--- src/rtl/cp0_trap_seq_if.sv ---
// CP0 register port bundle between the trap sequencer (master) and the CP0 register file (slave).
// Read data is combinational from the currently driven number/select.
interface cp0_trap_seq_if;
    logic [4:0]  cp0_num;
    logic [2:0]  cp0_sel;
    logic [31:0] cp0_wdata;
    logic        cp0_wr;
    logic        cp0_rd;
    logic [2:0]  cp0_op;
    logic [31:0] cp0_rdata;

    modport master (
        output cp0_num,
        output cp0_sel,
        output cp0_wdata,
        output cp0_wr,
        output cp0_rd,
        output cp0_op,
        input  cp0_rdata
    );

    modport slave (
        input  cp0_num,
        input  cp0_sel,
        input  cp0_wdata,
        input  cp0_wr,
        input  cp0_rd,
        input  cp0_op,
        output cp0_rdata
    );
endinterface

--- src/rtl/cp0_trap_seq.sv ---
// Trap/return sequencer: owns the CP0 port, passes pipeline mfc0/mtc0 through when idle, and runs
// the EPC/CAUSE/STATUS sequence for exceptions, interrupts and eret before redirecting fetch.
module cp0_trap_seq #(
    parameter logic [31:0] VECTOR     = 32'h0000_3000,
    parameter logic [31:0] BEV_VECTOR = 32'hBFC0_0380
) (
    input  logic                  clk,
    input  logic                  rst,
    cp0_trap_seq_if.master        cp0,
    input  logic [4:0]            pipe_num_i,
    input  logic [2:0]            pipe_sel_i,
    input  logic [31:0]           pipe_wdata_i,
    input  logic                  pipe_wr_i,
    input  logic                  pipe_rd_i,
    output logic [31:0]           pipe_rdata_o,
    input  logic                  exc_valid_i,
    input  logic [4:0]            exc_code_i,
    input  logic [31:0]           exc_pc_i,
    input  logic                  eret_valid_i,
    input  logic [5:0]            int_req_i,
    output logic                  trap_ack_o,
    output logic                  busy_o,
    output logic                  flush_o,
    output logic                  redirect_valid_o,
    output logic [31:0]           redirect_pc_o
);

    localparam logic [2:0] COP_OP_MV    = 3'd0;
    localparam logic [4:0] REG_STATUS   = 5'd12;
    localparam logic [4:0] REG_CAUSE    = 5'd13;
    localparam logic [4:0] REG_EPC      = 5'd14;
    localparam logic [4:0] REG_ERROREPC = 5'd30;

    typedef enum logic [2:0] {
        S_IDLE,
        S_T_EPC,
        S_T_CAUSE,
        S_T_STATUS,
        S_T_REDIR,
        S_E_RD,
        S_E_STATUS,
        S_E_REDIR
    } state_e;

    state_e      state_q, state_d;
    logic [31:0] status_sh_q, status_sh_d;
    logic [4:0]  code_q, code_d;
    logic [31:0] pc_q, pc_d;
    logic [5:0]  int_q, int_d;
    logic [31:0] target_q, target_d;

    logic [4:0]  num_c;
    logic [2:0]  sel_c;
    logic [31:0] wdata_c;
    logic        wr_c;
    logic        rd_c;
    logic        trap_ack_c;
    logic        busy_c;
    logic        flush_c;
    logic        redir_valid_c;
    logic [31:0] redir_pc_c;
    logic        int_take;

    // Interrupt is taken only with IE set, EXL/ERL clear and an unmasked line active.
    assign int_take = status_sh_q[0] & ~status_sh_q[1] & ~status_sh_q[2]
                    & (|(int_req_i & status_sh_q[15:10]));

    always_ff @(posedge clk or posedge rst) begin
        if (rst) begin
            state_q     <= S_IDLE;
            status_sh_q <= '0;
            code_q      <= '0;
            pc_q        <= '0;
            int_q       <= '0;
            target_q    <= '0;
        end else begin
            state_q     <= state_d;
            status_sh_q <= status_sh_d;
            code_q      <= code_d;
            pc_q        <= pc_d;
            int_q       <= int_d;
            target_q    <= target_d;
        end
    end

    // Outputs are forced low while reset is held, even though IDLE would otherwise drive a STATUS read.
    always_comb begin
        state_d       = state_q;
        status_sh_d   = status_sh_q;
        code_d        = code_q;
        pc_d          = pc_q;
        int_d         = int_q;
        target_d      = target_q;
        num_c         = '0;
        sel_c         = '0;
        wdata_c       = '0;
        wr_c          = 1'b0;
        rd_c          = 1'b0;
        trap_ack_c    = 1'b0;
        busy_c        = 1'b0;
        flush_c       = 1'b0;
        redir_valid_c = 1'b0;
        redir_pc_c    = '0;

        if (!rst) begin
            unique case (state_q)
                S_IDLE: begin
                    if (exc_valid_i) begin
                        trap_ack_c = 1'b1;
                        code_d     = exc_code_i;
                        pc_d       = exc_pc_i;
                        int_d      = int_req_i;
                        state_d    = S_T_EPC;
                    end else if (int_take) begin
                        code_d  = 5'd0;
                        pc_d    = exc_pc_i;
                        int_d   = int_req_i;
                        state_d = S_T_EPC;
                    end else if (eret_valid_i) begin
                        trap_ack_c = 1'b1;
                        state_d    = S_E_RD;
                    end else if (pipe_wr_i || pipe_rd_i) begin
                        num_c   = pipe_num_i;
                        sel_c   = pipe_sel_i;
                        wdata_c = pipe_wdata_i;
                        wr_c    = pipe_wr_i;
                        rd_c    = pipe_rd_i;
                        if (pipe_wr_i && pipe_num_i == REG_STATUS && pipe_sel_i == 3'd0) begin
                            status_sh_d = pipe_wdata_i;
                        end
                    end else begin
                        num_c       = REG_STATUS;
                        rd_c        = 1'b1;
                        status_sh_d = cp0.cp0_rdata;
                    end
                end
                S_T_EPC: begin
                    busy_c = 1'b1;
                    if (!status_sh_q[1]) begin
                        num_c   = REG_EPC;
                        wdata_c = pc_q;
                        wr_c    = 1'b1;
                    end
                    state_d = S_T_CAUSE;
                end
                S_T_CAUSE: begin
                    busy_c  = 1'b1;
                    num_c   = REG_CAUSE;
                    wdata_c = {16'b0, int_q, 2'b0, 1'b0, code_q, 2'b0};
                    wr_c    = 1'b1;
                    state_d = S_T_STATUS;
                end
                S_T_STATUS: begin
                    busy_c      = 1'b1;
                    num_c       = REG_STATUS;
                    wdata_c     = status_sh_q | 32'h2;
                    wr_c        = 1'b1;
                    status_sh_d = status_sh_q | 32'h2;
                    state_d     = S_T_REDIR;
                end
                S_T_REDIR: begin
                    busy_c        = 1'b1;
                    flush_c       = 1'b1;
                    redir_valid_c = 1'b1;
                    redir_pc_c    = status_sh_q[22] ? BEV_VECTOR : VECTOR;
                    state_d       = S_IDLE;
                end
                S_E_RD: begin
                    busy_c   = 1'b1;
                    num_c    = status_sh_q[2] ? REG_ERROREPC : REG_EPC;
                    rd_c     = 1'b1;
                    target_d = cp0.cp0_rdata;
                    state_d  = S_E_STATUS;
                end
                S_E_STATUS: begin
                    busy_c      = 1'b1;
                    num_c       = REG_STATUS;
                    wdata_c     = status_sh_q & ~(status_sh_q[2] ? 32'h4 : 32'h2);
                    wr_c        = 1'b1;
                    status_sh_d = status_sh_q & ~(status_sh_q[2] ? 32'h4 : 32'h2);
                    state_d     = S_E_REDIR;
                end
                S_E_REDIR: begin
                    busy_c        = 1'b1;
                    flush_c       = 1'b1;
                    redir_valid_c = 1'b1;
                    redir_pc_c    = target_q;
                    state_d       = S_IDLE;
                end
                default: state_d = S_IDLE;
            endcase
        end
    end

    assign cp0.cp0_num       = num_c;
    assign cp0.cp0_sel       = sel_c;
    assign cp0.cp0_wdata     = wdata_c;
    assign cp0.cp0_wr        = wr_c;
    assign cp0.cp0_rd        = rd_c;
    assign cp0.cp0_op        = COP_OP_MV;
    assign pipe_rdata_o      = cp0.cp0_rdata;
    assign trap_ack_o        = trap_ack_c;
    assign busy_o            = busy_c;
    assign flush_o           = flush_c;
    assign redirect_valid_o  = redir_valid_c;
    assign redirect_pc_o     = redir_pc_c;

endmodule

--- src/flat_wrapper.sv ---
// flat-port wrapper written by rule: the top's interface ports become plain ports
module cp0_trap_seq_flat 
#(
    parameter logic [31:0] VECTOR     = 32'h0000_3000,
    parameter logic [31:0] BEV_VECTOR = 32'hBFC0_0380
)
  (clk, rst, pipe_num_i, pipe_sel_i, pipe_wdata_i, pipe_wr_i, pipe_rd_i, pipe_rdata_o, exc_valid_i, exc_code_i, exc_pc_i, eret_valid_i, int_req_i, trap_ack_o, busy_o, flush_o, redirect_valid_o, redirect_pc_o, cp0_cp0_num, cp0_cp0_sel, cp0_cp0_wdata, cp0_cp0_wr, cp0_cp0_rd, cp0_cp0_op, cp0_cp0_rdata);
  cp0_trap_seq_if cp0_i ();
  input  logic clk;
  input  logic rst;
  input  logic [4:0] pipe_num_i;
  input  logic [2:0] pipe_sel_i;
  input  logic [31:0] pipe_wdata_i;
  input  logic pipe_wr_i;
  input  logic pipe_rd_i;
  output logic [31:0] pipe_rdata_o;
  input  logic exc_valid_i;
  input  logic [4:0] exc_code_i;
  input  logic [31:0] exc_pc_i;
  input  logic eret_valid_i;
  input  logic [5:0] int_req_i;
  output logic trap_ack_o;
  output logic busy_o;
  output logic flush_o;
  output logic redirect_valid_o;
  output logic [31:0] redirect_pc_o;
  output wire logic [$bits(cp0_i.cp0_num)-1:0] cp0_cp0_num;
  output wire logic [$bits(cp0_i.cp0_sel)-1:0] cp0_cp0_sel;
  output wire logic [$bits(cp0_i.cp0_wdata)-1:0] cp0_cp0_wdata;
  output wire logic [$bits(cp0_i.cp0_wr)-1:0] cp0_cp0_wr;
  output wire logic [$bits(cp0_i.cp0_rd)-1:0] cp0_cp0_rd;
  output wire logic [$bits(cp0_i.cp0_op)-1:0] cp0_cp0_op;
  input wire logic [$bits(cp0_i.cp0_rdata)-1:0] cp0_cp0_rdata;
  assign cp0_cp0_num = cp0_i.cp0_num;
  assign cp0_cp0_sel = cp0_i.cp0_sel;
  assign cp0_cp0_wdata = cp0_i.cp0_wdata;
  assign cp0_cp0_wr = cp0_i.cp0_wr;
  assign cp0_cp0_rd = cp0_i.cp0_rd;
  assign cp0_cp0_op = cp0_i.cp0_op;
  assign cp0_i.cp0_rdata = cp0_cp0_rdata;
  cp0_trap_seq #(.VECTOR(VECTOR), .BEV_VECTOR(BEV_VECTOR)) u_core (.clk(clk), .rst(rst), .cp0(cp0_i), .pipe_num_i(pipe_num_i), .pipe_sel_i(pipe_sel_i), .pipe_wdata_i(pipe_wdata_i), .pipe_wr_i(pipe_wr_i), .pipe_rd_i(pipe_rd_i), .pipe_rdata_o(pipe_rdata_o), .exc_valid_i(exc_valid_i), .exc_code_i(exc_code_i), .exc_pc_i(exc_pc_i), .eret_valid_i(eret_valid_i), .int_req_i(int_req_i), .trap_ack_o(trap_ack_o), .busy_o(busy_o), .flush_o(flush_o), .redirect_valid_o(redirect_valid_o), .redirect_pc_o(redirect_pc_o));
endmodule
--- config.mk ---
export PLATFORM = asap7
export DESIGN_NAME = cp0_trap_seq_flat
export DESIGN_NICKNAME = d
export VERILOG_FILES = /design/src/rtl/cp0_trap_seq_if.sv /design/src/rtl/cp0_trap_seq.sv /design/src/flat_wrapper.sv
export SDC_FILE = /design/constraint.sdc
export NUM_CORES = 1
export LEC_CHECK = 0
export BUFFER_PORTS_ARGS = -buffer_cell BUFx2_ASAP7_75t_R
export CAP_MARGIN = 20
export CORE_MARGIN = 0.5
export CORE_UTILIZATION = 40
export CORNER = TC
export DETAILED_ROUTE_END_ITERATION = 8
export GPL_ROUTABILITY_DRIVEN = 0
export GPL_TIMING_DRIVEN = 1
export PLACE_DENSITY = 0.67
export SYNTH_ARGS = -nofsm -noshare
export SYNTH_HDL_FRONTEND = slang
export SYNTH_SLANG_ARGS = --single-unit
--- constraint.sdc ---
# times in ps, capacitances in fF
create_clock -name clk -period 575 [get_ports clk]
set_input_delay 28.75 -clock clk [delete_from_list [all_inputs] [get_ports clk]]
set_output_delay 28.75 -clock clk [all_outputs]
set_load 0.5 [all_outputs]
## Yosys cells after proc, flatten, opt, wreduce, memory -nomap -nowiden

Index checks and enable logic that the tools add are counted.

- Word-level logic and storage cells: 111
- Output and inout bits: 113
- Input bits: 121
- Register bits: 110

- Bitwise gates (word level): 10
- Equal/unequal tests: 13
- Mux-type cells: 63
- Reduce and logical (&&, ||, !) cells: 18

Operators with widths:

| operator | number |
|---|---|
| two-way mux 32 bit | 15 |
| case mux 32 bit (5 select lines) | 1 |
| case mux 32 bit (3 select lines) | 1 |
| case mux 32 bit (2 select lines) | 1 |
| two-way mux 5 bit | 8 |
| bitwise AND 32 bit | 1 |
| NOT 32 bit | 1 |
| two-way mux 3 bit | 10 |
| case mux 5 bit (5 select lines) | 1 |
| case mux 3 bit (7 select lines) | 1 |
| two-way mux 1 bit | 20 |
| equality test 3 bit, second input constant | 4 |
| two-way mux 6 bit | 2 |
| AND reduction 7 bit | 1 |
| OR reduction 7 bit | 1 |
| bitwise AND 6 bit | 1 |
| equality test 3 x 2 -> 1 bit, second input constant | 2 |
| zero test 3 bit | 2 |
| != test 2 bit, second input constant | 3 |
| AND reduction 6 bit | 1 |
| OR reduction 6 bit | 1 |
| equality test 5 x 4 -> 1 bit, second input constant | 1 |
| two-way mux 4 bit | 1 |
| != test 4 x 3 -> 1 bit, second input constant | 1 |
| other kinds (14) | 23 |

## Longest topological paths before layout

Gate-level depths: netlist of the first run.

- Word-level depth: 9
- Depth in mapped cells: 8
- Mapped depth without buffers: 5

## Least setup slack after synthesis of the first run

Ideal clock, no wire load.

- Path kind: input -> output
- Start: in rst
- End: out cp0_cp0_wr
- Slack: 184.4 ps
- Arrival time: 361.9 ps
- Stages on the path: 5
- Path buffers: 2
- Data required time: 546.2 ps
- Path through: BUFx2 INVx1 BUFx2 OA211x2 OA21x2

- Word-level cells in the longest chain between the ends: 1

Ends and longest elaborated chain:

| item | line | text |
|---|---|---|
| start, declared | flat_wrapper.sv:10 | `input logic rst;` |
| two-way mux 1 bit | cp0_trap_seq.sv:105 | `if (!rst) begin` |
| end, declared | flat_wrapper.sv:30 | `output wire logic [$bits(cp0_i.cp0_wr)-1:0] cp0_cp0_wr;` |

Every way passes these cells.

## Final worst setup path of the first run

- Start: reg u_core.state_q[1]
- End: out cp0_cp0_rd

- Word-level cells in the longest chain between the ends: 3
- Elaborated cells between the ends (all ways): 4
- Classes of those cells: eq/ne (1); mux (2); reduce/logical (1)

Ends and longest elaborated chain:

| item | line | text |
|---|---|---|
| start, declared | cp0_trap_seq.sv:45 | `state_e state_q, state_d;` |
| start signal, assigned | cp0_trap_seq.sv:77 | `state_q <= state_d;` |
| equality test 3 bit or zero test 3 bit (tied branches) | cp0_trap_seq.sv:106 | `unique case (state_q)` |
| case mux 1 bit (2 select lines) * | cp0_trap_seq.sv:106 |  |
| two-way mux 1 bit * | cp0_trap_seq.sv:105 |  |
| end, declared | flat_wrapper.sv:31 | `output wire logic [$bits(cp0_i.cp0_rd)-1:0] cp0_cp0_rd;` |

Mark *: on every way between the ends. The rest lies on a longest branch, timed or not.

==> metrics.log, run 1 <==
[metrics] total die area: 303 um2
[metrics] final critical-path share of the clock period: 0.912
[metrics] reg-to-reg slack, setup: 123 ps
[metrics] Max-Cap Viols: 0
[metrics] sequential element share of the synthesized area: 0.387
[metrics] Slew Limit Fails: 0
[metrics] Setup Crit Path Kind: register to output pin
[metrics] drt drc: 0
[metrics] share of total power consumed by net switching: 0.403
[metrics] n_diodes: 0
[metrics] Cell Chain, Critical Path: NAND3x1 > AO31x2 > OA31x2 > NOR2x1 > AO32x1 > BUFx2
[metrics] post-synthesis instance total: 802
[metrics] run status: complete, no violations
[metrics] endpoint of the worst hold path: u_core.pc_q[10]
[metrics] kind of start point of the critical path: register
[metrics] arrival time at the worst endpoint: 496 ps
[metrics] post-route standard cell area excluding fillers: 135 um2
[metrics] largest net degree at the start of global routing: 124
[metrics] leftover overflow at the end of global routing: 0
[metrics] warning count from the yosys run: 1
[metrics] TritonCTS clock tree: built
[metrics] CTS Buf Count: 9
[metrics] Final Total Pwr: 1.18 mW
[metrics] proportion of power drawn by combinational gates: 0.477
[metrics] Total Neg Setup Slack: 0 ps
[metrics] clk_skew: 6.28 ps
[metrics] Seq pwr share: 0.422
[metrics] clk buf depth: 2
[metrics] post-route non-filler standard cell count: 1288
[metrics] Unique masters post-synth: 34
[metrics] Required @ worst endpoint: 546 ps
[metrics] startpoint of the worst register-to-register path: u_core.state_q[1]
[metrics] internal cell power: 0.703 mW
[metrics] first-pass GRT wire length: 4.25 mm
[metrics] shortest clock period the worst path allows after layout: 525 ps
[metrics] Initial Utilization: 0.407
[metrics] synthesis-to-layout area growth: 25.1%
[metrics] net switching power: 0.474 mW
[metrics] leakage power: 100 nW
[metrics] overall via count from detail_route: 9172
[metrics] PortBufs: 230
[metrics] depth of the most critical reg-to-reg path: 6
[metrics] Total Routing Usage GR: 0.109
[metrics] number of nets with antenna violations after routing: 0
[metrics] delay of the slowest cell on the worst path: 117 ps
[metrics] average instance area after synthesis: 0.134 um2
[metrics] leading register cell type out of synthesis: DFFASRHQNx1
[metrics] half-perimeter wire length after detailed placement: 1.97 mm
[metrics] ratio of total power to cell area: 8730 nW/um2
[metrics] destination of the worst register-to-register timing path: u_core.status_sh_q[19]
[metrics] Vert. Die Dim: 17.4 um
[metrics] leading cell types in the layout, fill and taps excluded: BUFx2, DFFASRHQNx1, TIEHIx1
[metrics] setup-violating endpoint count in the final report: 0
[metrics] Worst path slowest cell: DFFASRHQNx1
[metrics] most common cell after layout, fill and taps aside: BUFx2
[metrics] Core Region: 265 um2
[metrics] RSZ-0062 raised after global routing: no
[metrics] Yosys reg bits: 110
[metrics] Slew headroom: 0.192
[metrics] Die Wd: 17.4 um
[metrics] CTS sink cnt: 110
[metrics] via count normalized by instance count: 7.12
[metrics] cell depth of the worst min-delay path: 5
[metrics] critical path fanouts, max: 34
[metrics] post-CTS setup buffer count: 0
[metrics] number of global-route vias before repair: 8025
[metrics] post-synthesis instance area: 108 um2
[metrics] CTS clock-pin slew for the worst setup and hold paths: 32 ps
[metrics] proportion of layout cells with a drive suffix above 1: 0.457
[metrics] Fmax achieved: 1.91 GHz
[metrics] first drt pass iteration count: 4
[metrics] path class of the lowest-slack min-delay path: input port to register
[metrics] Cells after DPL: 1160
[metrics] Skew-Pair Late Insertion Delay: 69 ps
[metrics] per-cell routed wire length: 2.19 um
[metrics] worst ir drop on vdd: 3.08 mV
[metrics] number of endpoints with negative hold slack in the final report: 0
[metrics] CTS Root Buffer Type: BUFx4
[metrics] launch point of the worst hold path: exc_pc_i[10]
[metrics] async set-reset flop share out of synthesis: 1.00
[metrics] Std-Cell Rows: 60
[metrics] Slew @ Worst Pin: 259 ps
[metrics] overall routed net length: 2.82 mm
[metrics] net count reported at finish: 1284
[metrics] category of the worst setup path capture point: output pin
[metrics] Clock Power Share: 0.101
[metrics] post-detailed-placement cell area: 125 um2
[metrics] fin util: 0.509
[metrics] detailed router's first-iteration violation count: 208
[metrics] IO Count: 234
[metrics] CTS HTree Levels: 3
## per-stage QoR
step,worst slack [ps],hold WS (ps)
2_1_floorplan,184,39.4
3_3_place_gp,141,56.0
3_5_place_dp,137,56.3
4_1_cts,56.1,0.0600
5_1_grt,32.2,3.62
6_report,50.5,7.89
## cell families after synthesis
group	share of synthesized area
flops	0.387
simple gates	0.166
other cells	0.000812
compound gates	0.320
buf+inv	0.122
xor+xnor	0.00446
## timing repair
action	CTS	global route
hold buffers	106	6
endpoints found under the hold margin	74	6
gates resized for setup	0	0
## power groups by stage
stage | registers [mW] | logic, mW | clock network [mW]
2_1_floorplan | 0.475 | 0.484 | 0
3_3_place_gp | 0.502 | 0.540 | 0
3_5_place_dp | 0.503 | 0.543 | 0
4_1_cts | 0.495 | 0.558 | 0.120
5_1_grt | 0.503 | 0.586 | 0.127
6_report | 0.497 | 0.561 | 0.119
## cell usage after synthesis (3+ instances only)
cell type,count,share of area
OR2x2,4,0.0032
DFFASRHQNx1,110,0.39
OA22x2,20,0.027
AOI21x1,73,0.079
OA21x2,71,0.067
BUFx2,104,0.070
OR5x1,3,0.0032
OA222x2,10,0.016
AO21x1,14,0.011
INVx1,90,0.037
OA211x2,42,0.045
NOR2x1,27,0.022
AND3x1,6,0.0049
AND2x2,12,0.0097
OR4x1,64,0.061
BUFx12f,3,0.0073
OAI21x1,43,0.047
AND4x1,4,0.0038
OR3x1,5,0.0041
AO32x1,7,0.0076
NAND2x1,65,0.053
BUFx6f,5,0.0068
XNOR2x2,3,0.0045
AO22x1,3,0.0037
## registers in the layout (all words and copies together), names as in the netlist
signal              flops
u_core.state_q          3
u_core.status_sh_q     32
u_core.code_q           5
u_core.target_q        32
u_core.pc_q            32
u_core.int_q            6
## area by class of cell
| type | instances | area, um2 |
|---|---|---|
| Timing Repair Buffer | 352 | 26.0 |
| Clock inverter | 4 | 0.554 |
| Tap cell | 120 | 3.50 |
| Multi-Input combinational cell | 487 | 52.9 |
| Fill cell | 1440 | 130 |
| Inverter | 90 | 3.98 |
| Tie cell | 113 | 4.94 |
| Clock buffer | 12 | 1.27 |
| Sequential cell | 110 | 41.7 |
## worst max path at each step
stage,from,end,slack (ps),depth (start not counted)
2_1_floorplan,rst,cp0_cp0_wr,184,5
3_3_place_gp,u_core.state_q[1],cp0_cp0_wr,141,6
3_5_place_dp,u_core.state_q[1],cp0_cp0_rd,137,6
4_1_cts,u_core.state_q[1],cp0_cp0_rd,56,6
5_1_grt,u_core.state_q[1],cp0_cp0_rd,32,6
6_report,u_core.state_q[1],cp0_cp0_rd,50,6
## critical path: cells and delay by family (launching register included)
kind | cells | cell delay [ps]
DFF | 1 | 117
AOI/OAI and AO/OA | 3 | 163
buffers and inverters | 1 | 20
and+or+nand+nor | 2 | 119
## layer usage
layer,global-route usage,wire length (um),vias to the layer above
M2,0.297,1150,5006
M7,0,0,-
M5,0.0275,107,0
M4,0.0241,302,141
M3,0.192,1260,641
M6,0,0,0
M1,-,-,3384
No activity file was read; power rests on OpenSTA's default activity.
==> run 2, diff against run 1 <==
- BUFFER_PORTS_ARGS: -buffer_cell BUFx2_ASAP7_75t_R -> -buffer_cell BUFx4_ASAP7_75t_R
- SLEW_MARGIN: not set -> 30
==> run 2 against run 1 <==
Final cell count fell by 1.4%. Combinational power is 5.9% higher. Sequential power hardly changed. Cell area rose by 4.2%. First-iteration DRC count is 6.7% higher. Critical path depth did not move. Critical path type unchanged. Sequential share of layout area down 1.2 points. Flip-flop and latch count unchanged.
==> metrics.log, run 2 (same netlist as run 1, synthesis figures left out) <==
[metrics] run status: complete, no violations
[metrics] synthesis-to-layout area growth: 30.3%
[metrics] half-perimeter wire length after detailed placement: 2.03 mm (+3.2%)
[metrics] Fmax achieved: 1.90 GHz (-0.39%)
[metrics] CTS HTree Levels: 3 (unchanged)
[metrics] net count reported at finish: 1266 (-1.4%)
[metrics] Vert. Die Dim: 17.4 um (unchanged)
[metrics] leading cell types in the layout, fill and taps excluded: BUFx4, DFFASRHQNx1, TIEHIx1
[metrics] Max-Cap Viols: 0 (unchanged)
[metrics] critical path fanouts, max: 34 (unchanged)
[metrics] CTS clock-pin slew for the worst setup and hold paths: 33 ps (about the same)
[metrics] Initial Utilization: 0.407 (unchanged)
[metrics] first-pass GRT wire length: 4.29 mm (+0.85%)
[metrics] critical path's top delay family: compound AO/OA/AOI/OAI gates
[metrics] shortest clock period the worst path allows after layout: 527 ps (+2.05 ps)
[metrics] Total Routing Usage GR: 0.111 (+0.00216)
[metrics] Worst Path Buf+Inv: 1 (unchanged)
[metrics] Total Neg Setup Slack: 0 ps (unchanged)
[metrics] leakage power: 114 nW (+14%)
[metrics] wire length on M3: 1.28 mm (+1.9%)
[metrics] Global Route M4 Usage: 0.0237 (-0.000388)
[metrics] via count normalized by instance count: 7.19 (+0.92%)
[metrics] detailed router's first-iteration violation count: 222 (+6.7%)
[metrics] ratio of total power to cell area: 8650 nW/um2 (-0.92%)
[metrics] PortBufs: 230 (unchanged)
[metrics] per-cell routed wire length: 2.25 um (+2.7%)
[metrics] endpoint of the worst setup timing path: cp0_cp0_rd
[metrics] Std-Cell Rows: 60 (unchanged)
[metrics] overall via count from detail_route: 9127 (-0.49%)
[metrics] setup-violating endpoint count in the final report: 0 (unchanged)
[metrics] number of endpoints with negative hold slack in the final report: 0 (unchanged)
[metrics] Cell Chain, Critical Path: NAND3x1 > AO31x2 > OA31x2 > NOR2x1 > AO32x1 > BUFx4
[metrics] Setup crit start: u_core.state_q[1]
[metrics] drt drc: 0 (unchanged)
[metrics] first drt pass iteration count: 3 (-1)
[metrics] final critical-path share of the clock period: 0.916 (+0.00357)
[metrics] arrival time at the worst endpoint: 498 ps (+2 ps)
[metrics] CTS Root Buffer Type: BUFx4
[metrics] Slew Limit Fails: 0 (unchanged)
[metrics] worst hold margin: 3.44 ps (-4.46 ps)
[metrics] M3 track demand over resource: 0.195 (+0.00277)
[metrics] CTS Buf Count: 9 (unchanged)
[metrics] post-CTS resize count: 0 (unchanged)
[metrics] Layout fillers: 1399 (-2.8%)
[metrics] WL M4: 269 um (-11%)
[metrics] TritonCTS clock tree: built
[metrics] area of all sequential standard cells: 41.7 um2 (unchanged)
[metrics] most common cell after layout, fill and taps aside: BUFx4
[metrics] n_diodes: 0 (unchanged)
[metrics] number of nets with antenna violations after routing: 0 (unchanged)
[metrics] category of the worst setup path capture point: output pin
[metrics] worst ir drop on vdd: 3.31 mV (+7.7%)
[metrics] proportion of layout cells with a drive suffix above 1: 0.449 (-0.00850)
[metrics] M2 WL: 1.18 mm (+3.2%)
[metrics] Slew @ Worst Pin: 223 ps (-36.1 ps)
[metrics] overall routed net length: 2.85 mm (+1.2%)
[metrics] number of global-route vias before repair: 7927 (-1.2%)
[metrics] RSZ-0062 raised after global routing: no
[metrics] largest net degree at the start of global routing: 124 (unchanged)
[metrics] multi-input logic area: 52.9 um2 (unchanged)
[metrics] clk_skew: 5.76 ps (-0.525 ps)
[metrics] M2 capacity usage during global routing: 0.303 (+0.00586)
[metrics] Slew headroom: 0.304 (+0.113)
[metrics] Skew-Pair Late Insertion Delay: 69 ps (about the same)
[metrics] depth of the most critical reg-to-reg path: 6 (unchanged)
[metrics] reg-to-reg slack, setup: 145 ps (+22 ps)
[metrics] clk buf depth: 2 (unchanged)
[metrics] startpoint of the worst register-to-register path: u_core.state_q[1]
[metrics] CTS sink cnt: 110 (unchanged)
[metrics] delay of the slowest cell on the worst path: 116 ps (about the same)
[metrics] largest registers ranked by flip-flop count: u_core.pc_q (32), u_core.status_sh_q (32), u_core.target_q (32)
[metrics] leftover overflow at the end of global routing: 0 (unchanged)
[metrics] IO Count: 234 (unchanged)
[metrics] number of cells on the critical path: 6 (unchanged)
[metrics] path class of the lowest-slack min-delay path: input port to register
[metrics] Die Wd: 17.4 um (unchanged)
[metrics] Core Region: 265 um2 (unchanged)
[metrics] Setup Crit Path Kind: register to output pin
[metrics] Worst path slowest cell: DFFASRHQNx1
[metrics] destination of the worst register-to-register timing path: u_core.status_sh_q[23]
[metrics] most heavily used metal layer in global routing: M2
[metrics] kind of start point of the critical path: register
[metrics] total die area: 303 um2 (unchanged)
[metrics] Required @ worst endpoint: 546 ps (about the same)
==> run 2: cell count changes in the layout (fill, tap and decap cells not counted), moves of 2 or more <==
cell	change
BUFx4	+230
INVx5	+3
INVx4	-2
BUFx6f	+2
BUFx2	-251
==> run 2: area by class of cell <==
type / count / area share
flip-flops and latches: 110 / 0.297
clock buffers: 10 / 0.00778
tie cells: 113 / 0.0352
repair buffers: 334 / 0.225
inverters: 90 / 0.0282
well taps: 120 / 0.0249
clock inverters: 6 / 0.00602
multi-input cells: 487 / 0.376
==> run 2: worst register-to-register path: stages (launching register included) <==
cell	delay [ps]
DFFASRHQNx1	116
NAND3x1	55
AO31x2	35
OA31x2	79
NOR2x1	31
BUFx3	57
OAI21x1	36
==> run 2: worst min path at each step <==
stage,startpoint,cells past startpoint,to
5_1_grt,cp0_cp0_rdata[17],3,u_core.target_q[17]
4_1_cts,cp0_cp0_rdata[1],3,u_core.target_q[1]
2_1_floorplan,cp0_cp0_rdata[0],1,u_core.target_q[0]
6_report,exc_pc_i[22],4,u_core.pc_q[22]
3_3_place_gp,u_core.status_sh_q[6],1,u_core.status_sh_q[6]
3_5_place_dp,u_core.status_sh_q[4],1,u_core.status_sh_q[4]
==> run 2: stage by stage <==
step | power, mW | instances | cell area, um2 | worst slack, ps | util
global placement | 1.08 | 1159 | 131 | 138 | 0.496
global route | 1.26 | 1270 | 140 | 33.9 | 0.530
finish | 1.21 | 1270 | 140 | 48.4 | 0.530
CTS | 1.21 | 1252 | 139 | 53.0 | 0.525
floorplan | 0.959 | 913 | 113 | 184 | -
detailed placement | 1.08 | 1161 | 132 | 136 | 0.497
==> run 2: layer usage <==
layer | vias to the layer above | part of all wire
M2 | 4995 | 0.42
M6 | 0 | 0
M5 | 0 | 0.040
M4 | 147 | 0.094
M1 | 3348 | -
M3 | 637 | 0.45
M7 | - | 0
==> run 2: report_power, final <==
| part | internal [mW] | total, mW | leakage, nW | switching, mW |
|---|---|---|---|---|
| logic | 0.306 | 0.594 | 92.0 | 0.288 |
| clock network | 0.0414 | 0.123 | 2.12 | 0.0819 |
| registers | 0.387 | 0.498 | 20.1 | 0.110 |
| total | 0.734 | 1.21 | 114 | 0.480 |
==> run 2: timing repair <==
| item | 4_1_cts | 5_1_grt |
|---|---|---|
| setup buffers | 0 | 0 |
| hold endpoints to repair | 70 | 18 |
| hold buffers | 75 | 18 |
